`src/rtl/booth_pp_gen.sv`:
```
// -----------------------------------------------------------------------------
// booth_pp_gen
//
// Radix-4 Booth encoder and partial-product generator for the 10x10 unsigned
// multiplier. Feeds the Dadda compression tree directly. Two registered stages
// with full back-pressure and one operation per cycle sustained.
//
//   S1 : registers multiplicand A and the per-row Booth controls (neg/one/two)
//   S2 : registers the finished partial-product rows and negation bits
//
// Ports
//   clk        in   clock, rising edge
//   rst        in   synchronous active-high reset
//   in_valid   in   operand pair valid
//   in_ready   out  operand pair can be accepted this cycle
//   in_a       in   multiplicand, unsigned, W bits
//   in_b       in   multiplier, unsigned, W bits
//   out_valid  out  out_ops/out_neg valid
//   out_ready  in   downstream consumes this cycle
//   out_ops    out  NPP rows of PPW bits; row i = out_ops[i], weight 2^(2i)
//   out_neg    out  per-row negation carry-in, weight 2^(2i)
//   op_count   out  16-bit saturating count of output handshakes
//                   (only present when BOOTH_PP_CNT_EN is defined)
//
// Row format: bits [11:0] are the one's-complemented magnitude (0, A or 2A);
// bit [12] is the inverted row sign, which lets the compressor drop the usual
// sign-extension columns.
//
// Build option: define BOOTH_PP_CNT_EN to add the op_count port and counter.
// -----------------------------------------------------------------------------
module booth_pp_gen #(
    parameter int W   = 10,
    parameter int NPP = W / 2 + 1,
    parameter int PPW = W + 3
) (
    input  logic                     clk,
    input  logic                     rst,
    input  logic                     in_valid,
    output logic                     in_ready,
    input  logic [W-1:0]             in_a,
    input  logic [W-1:0]             in_b,
    output logic                     out_valid,
    input  logic                     out_ready,
    output logic [NPP-1:0][PPW-1:0]  out_ops,
    output logic [NPP-1:0]           out_neg
`ifdef BOOTH_PP_CNT_EN
    ,
    output logic [15:0]              op_count
`endif
);

    localparam int MW = W + 2;  // row body width: room for 2A

    // ------------------------------------------------------------------
    // Pipeline control
    // ------------------------------------------------------------------
    logic s1_valid;
    logic s2_valid;
    logic s1_load;
    logic s2_load;

    assign s2_load   = !s2_valid || out_ready;
    assign s1_load   = !s1_valid || s2_load;
    assign in_ready  = s1_load;
    assign out_valid = s2_valid;

    // ------------------------------------------------------------------
    // Booth encoding of the incoming multiplier
    // ------------------------------------------------------------------
    logic [W+2:0]   bx;
    logic [NPP-1:0] enc_neg;
    logic [NPP-1:0] enc_one;
    logic [NPP-1:0] enc_two;
    logic           a_nonzero;

    assign bx        = {2'b00, in_b, 1'b0};
    assign a_nonzero = (in_a != '0);

    // NOTE: every variable written in an always_comb gets a default before any
    // conditional assignment, so no path can leave it unassigned and infer a latch.
    always_comb begin
        enc_neg = '0;
        enc_one = '0;
        enc_two = '0;
        for (int i = 0; i < NPP; i++) begin
            logic [2:0] trip;
            trip       = bx[2*i +: 3];
            enc_one[i] = trip[1] ^ trip[0];
            enc_two[i] = (trip == 3'b100) || (trip == 3'b011);
            // 111 is a negative zero and a zero multiplicand gives a zero
            // magnitude; neither must raise the negation bit.
            enc_neg[i] = trip[2] && !(trip[1] && trip[0]) && a_nonzero;
        end
    end

    // ------------------------------------------------------------------
    // Stage S1
    // ------------------------------------------------------------------
    logic [W-1:0]   s1_a;
    logic [NPP-1:0] s1_neg;
    logic [NPP-1:0] s1_one;
    logic [NPP-1:0] s1_two;

    // NOTE: sequential state is written with non-blocking assignments so every
    // register samples its inputs as they were before the clock edge.
    always_ff @(posedge clk) begin
        if (rst) begin
            s1_valid <= 1'b0;
        end else if (s1_load) begin
            s1_valid <= in_valid;
        end
    end

    // NOTE: the S1 payload carries no reset; it is only observed when
    // s1_valid is set, and that flag is what reset clears.
    always_ff @(posedge clk) begin
        if (s1_load && in_valid) begin
            s1_a   <= in_a;
            s1_neg <= enc_neg;
            s1_one <= enc_one;
            s1_two <= enc_two;
        end
    end

    // ------------------------------------------------------------------
    // Row generation from the S1 controls
    // ------------------------------------------------------------------
    logic [NPP-1:0][PPW-1:0] rows;

    always_comb begin
        rows = '0;
        for (int i = 0; i < NPP; i++) begin
            logic [MW-1:0] mag;
            logic [MW-1:0] body;
            if (s1_one[i]) begin
                mag = {2'b00, s1_a};
            end else if (s1_two[i]) begin
                mag = {1'b0, s1_a, 1'b0};
            end else begin
                mag = '0;
            end
            body    = mag ^ {MW{s1_neg[i]}};
            rows[i] = {~body[MW-1], body};
        end
    end

    // ------------------------------------------------------------------
    // Stage S2 (output registers)
    // ------------------------------------------------------------------
    always_ff @(posedge clk) begin
        if (rst) begin
            s2_valid <= 1'b0;
            out_ops  <= '0;
            out_neg  <= '0;
        end else if (s2_load) begin
            s2_valid <= s1_valid;
            // Bubbles leave the last rows in place rather than loading junk.
            if (s1_valid) begin
                out_ops <= rows;
                out_neg <= s1_neg;
            end
        end
    end

`ifdef BOOTH_PP_CNT_EN
    // ------------------------------------------------------------------
    // Saturating output-handshake counter
    // ------------------------------------------------------------------
    logic [15:0] op_count_q;

    always_ff @(posedge clk) begin
        if (rst) begin
            op_count_q <= '0;
        end else if (out_valid && out_ready && (op_count_q != 16'hFFFF)) begin
            op_count_q <= op_count_q + 16'd1;
        end
    end

    assign op_count = op_count_q;
`endif

endmodule
```
`config.mk`:
```
export PLATFORM = ihp-sg13g2
export DESIGN_NAME = booth_pp_gen
export DESIGN_NICKNAME = d
export VERILOG_FILES = /design/src/rtl/booth_pp_gen.sv
export SDC_FILE = /design/constraint.sdc
export NUM_CORES = 1
export LEC_CHECK = 0
export BUFFER_PORTS_ARGS = -buffer_cell sg13g2_buf_4
export CAP_MARGIN = 10
export CORE_MARGIN = 25
export CORE_UTILIZATION = 61
export DETAILED_ROUTE_END_ITERATION = 16
export GPL_ROUTABILITY_DRIVEN = 0
export HOLD_SLACK_MARGIN = 0.05
export MAX_ROUTING_LAYER = Metal4
export PLACE_DENSITY = 0.89
export SYNTH_ARGS = -nofsm -noshare
export SYNTH_HDL_FRONTEND = slang
export SYNTH_SLANG_ARGS = --single-unit
```
`constraint.sdc`:
```
create_clock -name clk -period 2.11 [get_ports clk]
set_clock_uncertainty 0.05 [all_clocks]
set_input_delay 0.1055 -clock clk [delete_from_list [all_inputs] [get_ports clk]]
set_output_delay 0.1055 -clock clk [all_outputs]
set_load 0.03 [all_outputs]
```
After elaboration in Yosys (flattened, before gate mapping)
Index checks and enable logic that the tools add are counted.
{"block": "word_totals", "ff_bits": 111, "output_inout_bits": 86, "in_bits": 24, "wordCells": 76}
{"block": "classes", "n_bitwise": 15, "n_reduce_logical": 28, "eq_ne": 9, "muxes": 11}
{"operator": "2-to-1 mux 11 bit", "count": 10}
{"operator": "XOR 12 bit", "count": 5}
{"operator": "logical AND 1 bit", "count": 14}
{"operator": "== test 3 x 2 -> 1 bit (second input constant)", "count": 4}
{"operator": "== test 3 bit (second input constant)", "count": 4}
{"operator": "2-to-1 mux 10 bit", "count": 1}
{"operator": "nonzero test 10 bit", "count": 1}
{"operator": "zero test 1 bit", "count": 6}
{"operator": "logical OR 1 bit", "count": 6}
{"operator": "inverter 1 bit", "count": 5}
{"operator": "XOR 1 bit", "count": 4}
{"operator": "== test 2 bit (second input constant)", "count": 1}
{"operator": "AND reduction 2 bit", "count": 1}
{"operator": "inverter 1 bit (first input constant)", "count": 1}

Longest topological paths before layout
Gate-level depths: netlist (run 1).
{"block": "depth", "ltp_word": 4, "ltp_mapped": 6}

Worst setup path before layout (run 1)
No wires, ideal clock.
{"block": "synth_path", "path_type": "reg-to-reg", "from": "register s2_valid, in the netlist out_valid", "to": "register s1_a[0]", "path_stages_with_launch": 7, "setup_ns": 0.117, "arrival_time_ns": 0.866, "slack_ns": 1.077, "t_required_ns": 1.943, "period_less_slack_ns": 1.033, "path_buffers": 3, "path_cell_list": "dfrbpq_1 > nand3b_1 > buf_4 > and2_2 > buf_8 > buf_16 > mux2_1"}
{"block": "synth_between", "elab_chain_cells": 4}
{"item": "start: declaration", "line": "58", "source": "logic s2_valid;"}
{"item": "start signal: assignment", "line": "156", "source": "s2_valid <= s1_valid;"}
{"item": "zero test 1 bit", "line": "62", "source": "assign s2_load = !s2_valid || out_ready;"}
{"item": "logical OR 1 bit", "line": "62"}
{"item": "logical OR 1 bit", "line": "63", "source": "assign s1_load = !s1_valid || s2_load;"}
{"item": "via in_ready", "line": "39", "source": "output logic in_ready,"}
{"item": "logical AND 1 bit", "line": "117", "source": "if (s1_load && in_valid) begin"}
{"item": "end signal: assignment", "line": "118", "source": "s1_a <= in_a;"}
{"item": "end: declaration", "line": "99", "source": "logic [W-1:0] s1_a;"}
The timed path passes the listed nets, and every way through them passes these cells.
A chain may end at the register's enable or synchronous reset.

Worst setup path after layout (run 1)
{"block": "layout_path", "from": "register s1_valid", "to": "register s1_neg[4]"}
{"block": "layout_between", "elab_chain_cells": 3}
{"item": "start: declaration", "line": "57", "source": "logic s1_valid;"}
{"item": "start signal: assignment", "line": "110", "source": "s1_valid <= in_valid;"}
{"item": "zero test 1 bit", "line": "63"}
{"item": "logical OR 1 bit", "line": "63"}
{"item": "logical AND 1 bit", "line": "117"}
{"item": "end signal: assignment", "line": "119", "source": "s1_neg <= enc_neg;"}
{"item": "end: declaration", "line": "100", "source": "logic [NPP-1:0] s1_neg;"}
Every way passes these cells.

==> summary.md, run 1 <==
| Metric | Value |
|---|---|
| Status | `finished, violations left` |
| Failing checks | `fanout limit` |
| TritonCTS clock tree | `built` |
| Share of the synthesized area in the top cell type | `between 40% and 50%` |
| Initial antenna violation count | `0` |
| Slew HR | `between 80 and 90%` |
| Share of cells above drive strength 1 | `14.97%` |
| WL final | `between 20000 and 25000 um` |
| Critical Path RT | `2.29 ns` |
| Fin. max-slew vios | `0` |
| Nets | `933` |
| CTS clk-pin slew, worst paths | `0.04 ns` |
| 1st-pass router iterations | `7` |
| Num CTS Buffers | `17` |
| Antenna Nets Post-Route | `0` |
| Register area | `roughly 5100 um^2` |
| Worst hold path class | `flip-flop to flip-flop` |
| Mux cell area share after synthesis | `between 9 and 10%` |
| Post-CTS Hold Fix Bufs | `31` |
| Largest net degree at the start of global routing | `17` |
| Syn. warnings | `1` |
| Max Fclk | `around 570 MHz` |
| Total GRT Usage | `about 14%` |
| WP data arrival | `1.92 ns` |
| Worst slew pin tran | `around 0.33 ns` |
| Finished Layout Cells | `approximately 920` |
| Unrepaired setup endpoints after global routing | `no` |
| Setup Viol. Count Final | `0` |
| Tmin final | `between 1.5 and 2 ns` |
| Final Hold Fails | `0` |
| Clk buf depth | `2` |
| Syn Area/Cell | `~16 um^2` |
| Worst-case vdd ir drop | `between 3000 and 4000 uV` |
| Die H | `~180 um` |
| Top-count cell post-synth | `nand2_1` |
| Multi-input gate area | `approximately 4500 um^2` |
| Static leakage | `between 300 and 400 nW` |
| Port Buffer Count | `between 100 and 150` |
| Post-synth cell types | `29` |
| Vias | `approximately 5400` |
| First-pass GRT wire length | `between 30000 and 40000 um` |
| Top_reg_cell synth | `dfrbpq_1` |
| Largest family of logic cells by synthesized area | `simple AND/OR/NAND/NOR gates` |
| Dpl hpwl | `approximately 18000 um` |
| CTS H-tree lvls | `4` |
| Max-Cap Viols | `0` |
| CTS sink count | `between 100 and 150` |
| Compound-Gate Fraction of Synth Area | `between 10% and 20%` |
| Max-fanout violation count | `1` |
| Worst Hold Endpoint | `out_ops[74]` |
| Simple-Gate Fraction of Synth Area | `a little under a fifth` |
| TNS Setup | `0 ns` |
| Via/cell ratio | `just under 6` |
| DRT iter0 DRCs | `439` |
| Reg2reg end | `s1_neg[4]` |
| Synth area leaders | `dfrbpq_1 48%, nand2_1 12%, o21ai_1 9.7%` |
| I/O Pins | `between 100 and 150` |
| Core area | `around 17000 um^2` |
| Drt wl/cell | `roughly 26 um` |
| Top cells by count, synth | `176 x nand2_1, 113 x o21ai_1, 104 x dfrbpq_1, 55 x mux2_1, 30 x buf_1` |
| Synthesized area | `10600 um^2` |
| PwrDens | `roughly 360 nW/um^2` |
| Vias in the first global route | `between 5000 and 6000` |
| Yosys top cell by area | `dfrbpq_1` |
| # diodes | `0` |
| Post-CTS Resized | `0` |
| Layout fillers | `slightly below 700` |
| Register area share after synthesis | `approximately half` |
| R2r setup slk | `about 0.36 ns` |
| DR DRC count | `0` |
| Worst Hold Depth | `2` |
| CP Launch Type | `flip-flop` |
| Critical path fanouts, max | `7` |
| Root Buffer | `buf_4` |
| Worst-Skew Late Latency | `~0.34 ns` |
| Crit end category | `flip-flop` |
| XOR/XNOR share of the synthesized area | `1.918%` |
| Die X-Extent | `around 180 um` |
| Number of synthesized register bits | `approximately 100` |
| Period utilization | `a little over 80%` |
| Worst R2R Start | `s1_valid` |
| Area Overhead vs Synth | `26.78%` |
| Reg2Reg Depth | `6` |
| Hold Path Origin | `out_ops[74]` |
| Well Taps | `0` |
| Gr ovfl total | `0` |
| Post-CTS setup buffers | `0` |
| FP Rows | `34` |
| Initial core utilization | `62.92%` |
| Syn Inst Count | `between 600 and 700` |
| Critical path class | `flip-flop to flip-flop` |
| Placed cell count | `approximately 860` |
| Die area | `between 30000 and 40000 um^2` |
critical path: stages, from the launching register on:
cell and delay [ns]:
dfrbpq_1 0.26, nand3b_1 0.23, and2_2 0.20, nand3_1 0.07, dlygate4sd3_1 0.38, o21ai_1 0.05, dlygate4sd3_1 0.39
kinds of logic after synthesis:
kind of cell | count (synthesis)
buffers and inverters | 83
XOR/XNOR | 14
multiplexers | 57
other | 2
flip-flops | 104
AND/OR/NAND/NOR | 252
AO/OA/AOI/OAI | 141
cell type report:
type / count / area share [%]
timing repair buffer: 211 / 19.23
tie: 107 / 5.781
clock inverter: 8 / 0.3241
multi-input combinational: 464 / 33.64
sequential: 104 / 37.93
inverter: 4 / 0.1756
clock buffer: 17 / 2.917
worst max path at each step:
| stage | startpoint | endpoint | slack (ns) |
|---|---|---|---|
| after detailed placement | rst | out_ops[60] | 0.73 |
| after CTS | s1_valid | s1_neg[4] | 0.45 |
| after global placement | s1_valid | s1_a[7] | 0.86 |
| after global routing | s1_valid | s1_neg[4] | 0.31 |
| final | s1_valid | s1_neg[4] | 0.36 |
| after floorplan | out_valid | s1_a[0] | 1.08 |
power by group:
group          switching, W  internal [W]
clock              0.000493      0.000584
sequential        0.0000988       0.00285
combinational      0.000433      0.000342
per-layer routing:
metal	track usage [%]	vias up	routed length [um]
Metal5	-	-	0
Metal4	0.4302	0	1653
Metal3	13.00	265	9077
Metal2	27.75	2471	13330
Metal1	-	2653	-
flip-flops by register name, summed over array words and instances, names as in the netlist:
register and cells:
out_ops 76, out_valid 1, s1_a 10, s1_neg 5, s1_one 6, s1_two 5, s1_valid 1
stage by stage:
stage	util [%]	hold WS (ns)	setup WS (ns)	instance area [um^2]	total power [W]
5_1_grt	79.77	0.2545	0.3104	13430	0.004962
2_1_floorplan	-	0.1588	1.077	11360	0.003455
3_5_place_dp	74.18	0.2364	0.7343	12490	0.003690
6_report	79.77	0.2523	0.3633	13430	0.004798
4_1_cts	79.77	0.2496	0.4510	13430	0.004797
3_3_place_gp	74.18	0.2340	0.8637	12490	0.003657
layout by cell type (no fill, tap or decap), types with 23 or more instances in the layout:
master         synthesis  final
mux2_1                55     55
buf_1                 30     73
a21oi_1               28     28
o21ai_1              113    113
nand2_1              176    176
dfrbpq_1             104    104
nor2_1                23     23
dlygate4sd3_1          0     31
tiehi                  1    104
buf_4                 13    107
Power figures use the tool's default switching activity.
==> run 2, diff against run 1 <==
--- a/config.mk
+++ b/config.mk
@@ -5,15 +5,16 @@
 export SDC_FILE = /design/constraint.sdc
 export NUM_CORES = 1
 export LEC_CHECK = 0
+export ABC_AREA = 1
 export BUFFER_PORTS_ARGS = -buffer_cell sg13g2_buf_4
 export CAP_MARGIN = 10
 export CORE_MARGIN = 25
-export CORE_UTILIZATION = 61
+export CORE_UTILIZATION = 52
 export DETAILED_ROUTE_END_ITERATION = 16
 export GPL_ROUTABILITY_DRIVEN = 0
 export HOLD_SLACK_MARGIN = 0.05
 export MAX_ROUTING_LAYER = Metal4
-export PLACE_DENSITY = 0.89
+export PLACE_DENSITY = 0.8
 export SYNTH_ARGS = -nofsm -noshare
 export SYNTH_HDL_FRONTEND = slang
 export SYNTH_SLANG_ARGS = --single-unit
==> constraint.sdc (replaced) <==
create_clock -name clk -period 1.5 [get_ports clk]
set_clock_uncertainty 0.05 [all_clocks]
set_input_delay 0.075 -clock clk [delete_from_list [all_inputs] [get_ports clk]]
set_output_delay 0.075 -clock clk [all_outputs]
set_load 0.03 [all_outputs]
==> run 2 against run 1 <==
Net effect: the flow still finishes with violations (fanout limit); die area rose by 19%; global-route usage down 1.8 points; count of clock-buffer cells in the layout did not move; sequential share of layout area fell by 3.6 points; critical path depth increased by 5.
==> summary.md, run 2 <==
| Metric | Value |
|---|---|
| Syn. warnings | `1` |
| Clk buf depth | `2` |
| Final setup margin | `between 0.15 and 0.2 ns` |
| Vias | `5818` |
| Gr ovfl total | `0` |
| Dpl hpwl | `between 15000 and 20000 um` |
| Setup WS pre-CTS | `about 0.23 ns` |
| Synth area leaders | `dfrbpq_1 44%, nand2_1 20%, nor2b_1 8.6%` |
| Crit-path slowest cell | `dlygate4sd3_1` |
| Metal2 GRT Util | `22.69%` |
| CTS H-tree lvls | `4` |
| Static leakage | `between 400 and 500 nW` |
| Top cells by count, synth | `318 x nand2_1, 109 x nor2b_1, 104 x dfrbpq_1, 71 x inv_1, 58 x nor2_1` |
| Share of the synthesized area in the top cell type | `between 40% and 50%` |
| Die area | `between 30000 and 40000 um^2` |
| TNS Setup | `0 ns` |
| DR WL Metal4 | `1174 um` |
| Final Hold Fails | `0` |
| Reg2Reg Depth | `7` |
| Commonest cells after routing, fill and taps aside | `318 x nand2_1, 109 x nor2b_1, 106 x buf_4, 104 x dfrbpq_1, 104 x tiehi` |
| Setup Viol. Count Final | `0` |
| WL final | `roughly 25000 um` |
| Status | `finished, violations left` |
| WP data arrival | `~1.5 ns` |
| Die H | `198.4 um` |
| PwrDens | `roughly 520 nW/um^2` |
| Largest net degree at the start of global routing | `17` |
| CTS clk-pin slew, worst paths | `approximately 0.03 ns` |
| CTS sink count | `~100` |
| Fin. max-slew vios | `0` |
| Metal2 Wirelength | `13350 um` |
| Post-CTS setup buffers | `0` |
| 1st-pass router iterations | `4` |
| R2r setup slk | `approximately 0.18 ns` |
| Worst Hold Endpoint | `out_ops[13]` |
| Register area share after synthesis | `approximately 44%` |
| FP Rows | `38` |
| Hold Path Origin | `out_ops[13]` |
| Nets | `between 1000 and 1500` |
| Worst slew pin tran | `between 0.3 and 0.4 ns` |
| Unrepaired setup endpoints after global routing | `no` |
| Core area | `~21000 um^2` |
| Via/cell ratio | `~5.1` |
| Largest register FFs | `76` |
| Total GRT Usage | `a little under an eighth` |
| Grt Metal4 use | `less than 1%` |
| Largest regs | `out_ops: 76 flops, s1_a: 10 flops, s1_one: 6 flops` |
| Critical path fanouts, max | `8` |
| Drt wl/cell | `approximately 21 um` |
| Reg2reg end | `s1_two[0]` |
| # diodes | `0` |
| Max-Cap Viols | `0` |
| DRT iter0 DRCs | `between 300 and 400` |
| CP peak stage delay | `0.37 ns` |
| Root Buffer | `buf_8` |
| Worst-case vdd ir drop | `30440 uV` |
| Initial antenna violation count | `0` |
| Slew HR | `between 80% and 90%` |
| Share of cells above drive strength 1 | `13.54%` |
| Max Fclk | `744.1 MHz` |
| Worst-Skew Late Latency | `0.30 ns` |
| Num CTS Buffers | `17` |
| Post-synth cell types | `25` |
| Worst Hold Depth | `2` |
| Tmin final | `1.344 ns` |
| CP cell instances | `dlygate4sd3_1, buf_4, inv_2, nand2_2, nand2_2, buf_1, nor2_1, buf_1, nand2_1, nor2b_1, nor2b_1` |
| First-pass GRT wire length | `38740 um` |
| TritonCTS clock tree | `built` |
| DR DRC count | `0` |
| Area Overhead vs Synth | `29.58%` |
| Vias in the first global route | `5803` |
| Number of synthesized register bits | `between 100 and 150` |
| Failing checks | `fanout limit` |
| Initial core utilization | `between 50 and 60%` |
| Well Taps | `0` |
| I/O Pins | `between 100 and 150` |
| Syn Inst Count | `between 800 and 900` |
| Largest register by flop count | `out_ops` |
| Top-count cell post-synth | `nand2_1` |
| Worst R2R Start | `out_valid` |
| Metal3 Usage GRT | `roughly 13%` |
| Busiest grt layer | `Metal2` |
| Routed wl Metal3 | `slightly above 10000 um` |
| Critical path class | `primary input to flip-flop` |
| Antenna Nets Post-Route | `0` |
| Crit end category | `flip-flop` |
| Most common cell after layout, fill and taps aside | `nand2_1` |
| Period utilization | `between 80% and 90%` |
| Syn Area/Cell | `~13 um^2` |
| Worst hold path class | `flip-flop to flip-flop` |
| CP Launch Type | `primary input` |
| Synthesized area | `around 11000 um^2` |
| Max-fanout violation count | `1` |
| Die X-Extent | `just under 200 um` |
| Critical Path RT | `~1.6 ns` |
| Top_reg_cell synth | `dfrbpq_1` |
| Port Buffer Count | `between 100 and 150` |
| Yosys top cell by area | `dfrbpq_1` |
## run 2: cell count changes after synthesis, moves of 6 or more
cell,before,now
inv_1,3,71
buf_1,30,19
nor3_1,5,26
mux2_1,55,0
nand2_1,176,318
nand3_1,19,25
buf_4,13,6
nand2_2,6,13
o21ai_1,113,27
buf_2,23,33
nor2b_2,0,9
nor2b_1,4,109
nor2_1,23,58
## run 2: cells by family (layout without fill, tap and decap cells)
logic type / Yosys count / after routing / share of synthesized area (%)
other: 2 / 107 / 0.1267
flip-flops: 104 / 104 / 44.47
XOR/XNOR: 11 / 11 / 1.394
AO/OA/AOI/OAI: 57 / 57 / 4.561
multiplexers: 1 / 1 / 0.1742
AND/OR/NAND/NOR: 566 / 566 / 39.45
buffers and inverters: 140 / 306 / 9.819
## run 2: layer usage
| layer | vias up | part of all wire (%) |
|---|---|---|
| Metal5 | - | 0 |
| Metal3 | 146 | 41 |
| Metal2 | 2503 | 54 |
| Metal1 | 3169 | - |
| Metal4 | 0 | 4.8 |
## run 2: through the flow
step | cell area (um^2) | utilization [%] | power (W) | instances | hold WS (ns)
finish | 14850 | 69.91 | 0.007763 | 1152 | 0.2596
global route | 14850 | 69.91 | 0.008048 | 1152 | 0.2751
CTS | 14850 | 69.91 | 0.007806 | 1152 | 0.2609
detailed placement | 13600 | 64.02 | 0.005295 | 1099 | 0.1986
global placement | 13600 | 64.02 | 0.005275 | 1099 | 0.1974
floorplan | 12220 | - | 0.004913 | 986 | 0.1062
## run 2: critical path: cells and delay by family
| family | cells | cell delay (ns) |
|---|---|---|
| and+or+nand+nor | 6 | 0.55 |
| buffers and inverters | 5 | 0.84 |
## run 2: repair_timing
item / 4_1_cts / 5_1_grt
resized for setup: 0 / 0
hold endpoints to repair: 29 / 0
hold buffers: 28 / 0
## run 2: final cells by class
cell class / instances / area, um^2
Clock inverter: 8 / 43.55
Multi-Input combinational cell: 635 / 5222
Inverter: 74 / 411.9
Fill cell: 1056 / 6390
Timing Repair Buffer: 207 / 2547
Tie cell: 107 / 776.6
Clock buffer: 17 / 749.3
Sequential cell: 104 / 5095
## run 2: worst max path at each step
| stage | slack, ns | end | depth (start not counted) | start |
|---|---|---|---|---|
| 5_1_grt | 0.08 | out_ops[33] | 11 | out_ready |
| 4_1_cts | 0.19 | out_ops[54] | 11 | out_ready |
| 3_3_place_gp | 0.26 | out_ops[32] | 7 | s1_valid |
| 3_5_place_dp | 0.23 | out_ops[55] | 7 | s1_valid |
| 2_1_floorplan | 0.38 | s1_a[9] | 6 | out_valid |
| 6_report | 0.16 | out_ops[54] | 11 | out_ready |
## run 2: power by group
group,switching [W],internal (W)
logic,0.000678,0.000499
registers,0.000135,0.00401
clock network,0.000830,0.00161
==> run 3, diff against run 2 <==
--- a/config.mk
+++ b/config.mk
@@ -12,6 +12,7 @@
 export CORE_UTILIZATION = 52
 export DETAILED_ROUTE_END_ITERATION = 16
 export GPL_ROUTABILITY_DRIVEN = 0
+export GPL_TIMING_DRIVEN = 0
 export HOLD_SLACK_MARGIN = 0.05
 export MAX_ROUTING_LAYER = Metal4
 export PLACE_DENSITY = 0.8
==> run 3 against run 2 <==
Net effect: the run still ends with fanout limit unresolved; worst setup slack got worse by 0.051 ns; hold slack improved by 0.0015 ns; sequential cell count unchanged; register-to-register slack got worse by 0.08 ns; largest power group unchanged.
==> summary.md, run 3 (synthesis results as in run 2) <==
| Metric | Value |
|---|---|
| Num CTS Buffers | `17` |
| I/O Pins | `110` |
| Dpl hpwl | `~22000 um` |
| Nets | `roughly 1200` |
| Max Fclk | `a little over 700 MHz` |
| Crit path capture | `s1_two[2]` |
| Area Overhead vs Synth | `34.73%` |
| Drt wl/cell | `23.53 um` |
| CTS H-tree lvls | `4` |
| Commonest cells after routing, fill and taps aside | `318 x nand2_1, 113 x buf_4, 109 x nor2b_1, 104 x dfrbpq_1, 104 x tiehi` |
| CTS clk-pin slew, worst paths | `about 0.03 ns` |
| TritonCTS clock tree | `built` |
| Critical Path RT | `~1.6 ns` |
| Share of cells above drive strength 1 | `17.04%` |
| Die H | `198.4 um` |
| Period utilization | `between 90% and 100%` |
| Critical path class | `flip-flop to flip-flop` |
| Die area | `39370 um^2` |
| DR DRC count | `0` |
| Port Buffer Count | `between 100 and 150` |
| 1st-pass router iterations | `5` |
| Max-Cap Viols | `0` |
| Worst slew pin tran | `around 0.30 ns` |
| CP peak stage delay | `~0.21 ns` |
| Vias in the first global route | `roughly 6100` |
| Crit-path slowest cell | `dfrbpq_1` |
| Largest regs | `out_ops: 76 flops, s1_a: 10 flops, s1_one: 6 flops` |
| DR WL Metal4 | `about 1700 um` |
| Failing checks | `fanout limit` |
| CTS sink count | `roughly 100` |
| # diodes | `0` |
| TNS Setup | `0 ns` |
| CP top delay family | `buffers and inverters` |
| CP bufs+invs | `5` |
| Root Buffer | `buf_8` |
| CP cell instances | `inv_1, nor2_2, nand2_2, nand2_2, buf_8, buf_2, buf_8, buf_2, o21ai_1` |
| Die X-Extent | `approximately 200 um` |
| Largest register FFs | `76` |
| WL final | `approximately 28000 um` |
| Via/cell ratio | `5.156` |
| Critical path depth in cells | `9` |
| R2r setup slk | `0.10 ns` |
| Reg2reg end | `s1_two[2]` |
| Crit end category | `flip-flop` |
| Initial core utilization | `53.95%` |
| Final Power | `between 0.007 and 0.008 W` |
| Gr ovfl total | `0` |
| Tmin final | `around 1.4 ns` |
| Metal2 Wirelength | `between 10000 and 15000 um` |
| Slew HR | `around nine tenths` |
| Unrepaired setup endpoints after global routing | `no` |
| WP data arrival | `between 1.5 and 2 ns` |
| Fin area | `between 15000 and 20000 um^2` |
| Routed wl Metal3 | `between 10000 and 15000 um` |
| Clk buf depth | `2` |
| Worst hold path class | `flip-flop to flip-flop` |
| Worst-case vdd ir drop | `around 13000 uV` |
| First-pass GRT wire length | `approximately 43000 um` |
| Post-CTS setup buffers | `0` |
| Worst-Skew Late Latency | `approximately 0.30 ns` |
| Vias | `slightly above 6000` |
| DRT iter0 DRCs | `454` |
| Worst R2R Start | `out_valid` |
| Setup Viol. Count Final | `0` |
| Critical path fanouts, max | `8` |
| Well Taps | `0` |
| Max-fanout violation count | `1` |
| CP Launch Point | `out_valid` |
| Largest register by flop count | `out_ops` |
| Antenna Nets Post-Route | `0` |
| CP Launch Type | `flip-flop` |
| Static leakage | `465.2 nW` |
| Total GRT Usage | `13.48%` |
| Most common cell after layout, fill and taps aside | `nand2_1` |
| Reg2Reg Depth | `9` |
| Core area | `approximately 21000 um^2` |
| Status | `finished, violations left` |
| Final Hold Fails | `0` |
| FP Rows | `38` |
| PwrDens | `511.5 nW/um^2` |
| Fin. max-slew vios | `0` |
| Placed inst area | `between 10000 and 15000 um^2` |
| Initial antenna violation count | `0` |
| Largest net degree at the start of global routing | `17` |
| Layout fillers | `1045` |
[run 3: cell count changes in the layout (fill, tap and decap cells not counted)]
cell | previous run | this run
dlygate4sd3_1 | 28 | 27
buf_1 | 69 | 72
buf_4 | 106 | 113
buf_8 | 2 | 9
buf_2 | 3 | 38
[run 3: worst min path at each step]
stage	end	from	slack (ns)	cells after the start
2_1_floorplan	s1_two[0]	in_b[0]	0.11	1
3_3_place_gp	s1_a[8]	in_a[8]	0.19	3
3_5_place_dp	s1_two[0]	in_b[0]	0.19	2
4_1_cts	out_ops[10]	out_ops[10]	0.26	2
5_1_grt	s1_a[0]	in_a[0]	0.23	4
6_report	out_ops[10]	out_ops[10]	0.26	2
[run 3: per-stage QoR]
| step | instances | utilization, % | hold slack, ns | worst slack [ns] |
|---|---|---|---|---|
| 2_1_floorplan | 986 | - | 0.1062 | 0.3804 |
| 3_3_place_gp | 1092 | 64.78 | 0.1944 | 0.4726 |
| 3_5_place_dp | 1151 | 66.80 | 0.1906 | -0.09401 |
| 4_1_cts | 1203 | 72.64 | 0.2577 | 0.02498 |
| 5_1_grt | 1203 | 72.68 | 0.2280 | 0.04346 |
| 6_report | 1203 | 72.68 | 0.2611 | 0.1048 |
[run 3: report_power, final]
| part | switching, W | internal [W] | total, W |
|---|---|---|---|
| Sequential | 0.0000888 | 0.00401 | 0.00410 |
| Combinational | 0.000788 | 0.000567 | 0.00136 |
| Clock | 0.000829 | 0.00161 | 0.00244 |
[run 3: worst min-delay path: stages, from the launching register on]
cell      delay (ns)
dfrbpq_1        0.18
nand2_1         0.04
a21oi_1         0.05
[run 3: layer usage]
| layer | GRT usage [%] | vias to the layer above | share of wire (%) |
|---|---|---|---|
| Metal5 | - | - | 0 |
| Metal4 | 0.1014 | 0 | 5.9 |
| Metal3 | 14.95 | 246 | 42 |
| Metal2 | 24.97 | 2686 | 52 |
| Metal1 | - | 3271 | - |
[run 3: area by class of cell]
cell class / instances / area [um^2] / area share, %
buffer: 66 / 713.1 / 4.620
clock buffer: 17 / 749.3 / 4.855
clock inverter: 8 / 43.55 / 0.2821
inverter: 74 / 411.9 / 2.668
multi-input combinational: 635 / 5222 / 33.83
sequential: 104 / 5095 / 33.01
tie: 107 / 776.6 / 5.031
timing repair buffer: 192 / 2424 / 15.70
[run 3: repair_timing]
action / in CTS / in global routing
hold buffers: 27 / 0
setup endpoints to repair: 67 / 14
gates resized for setup: 4 / 3
pin swaps: 0 / 0
hold endpoints to repair: 35 / 0
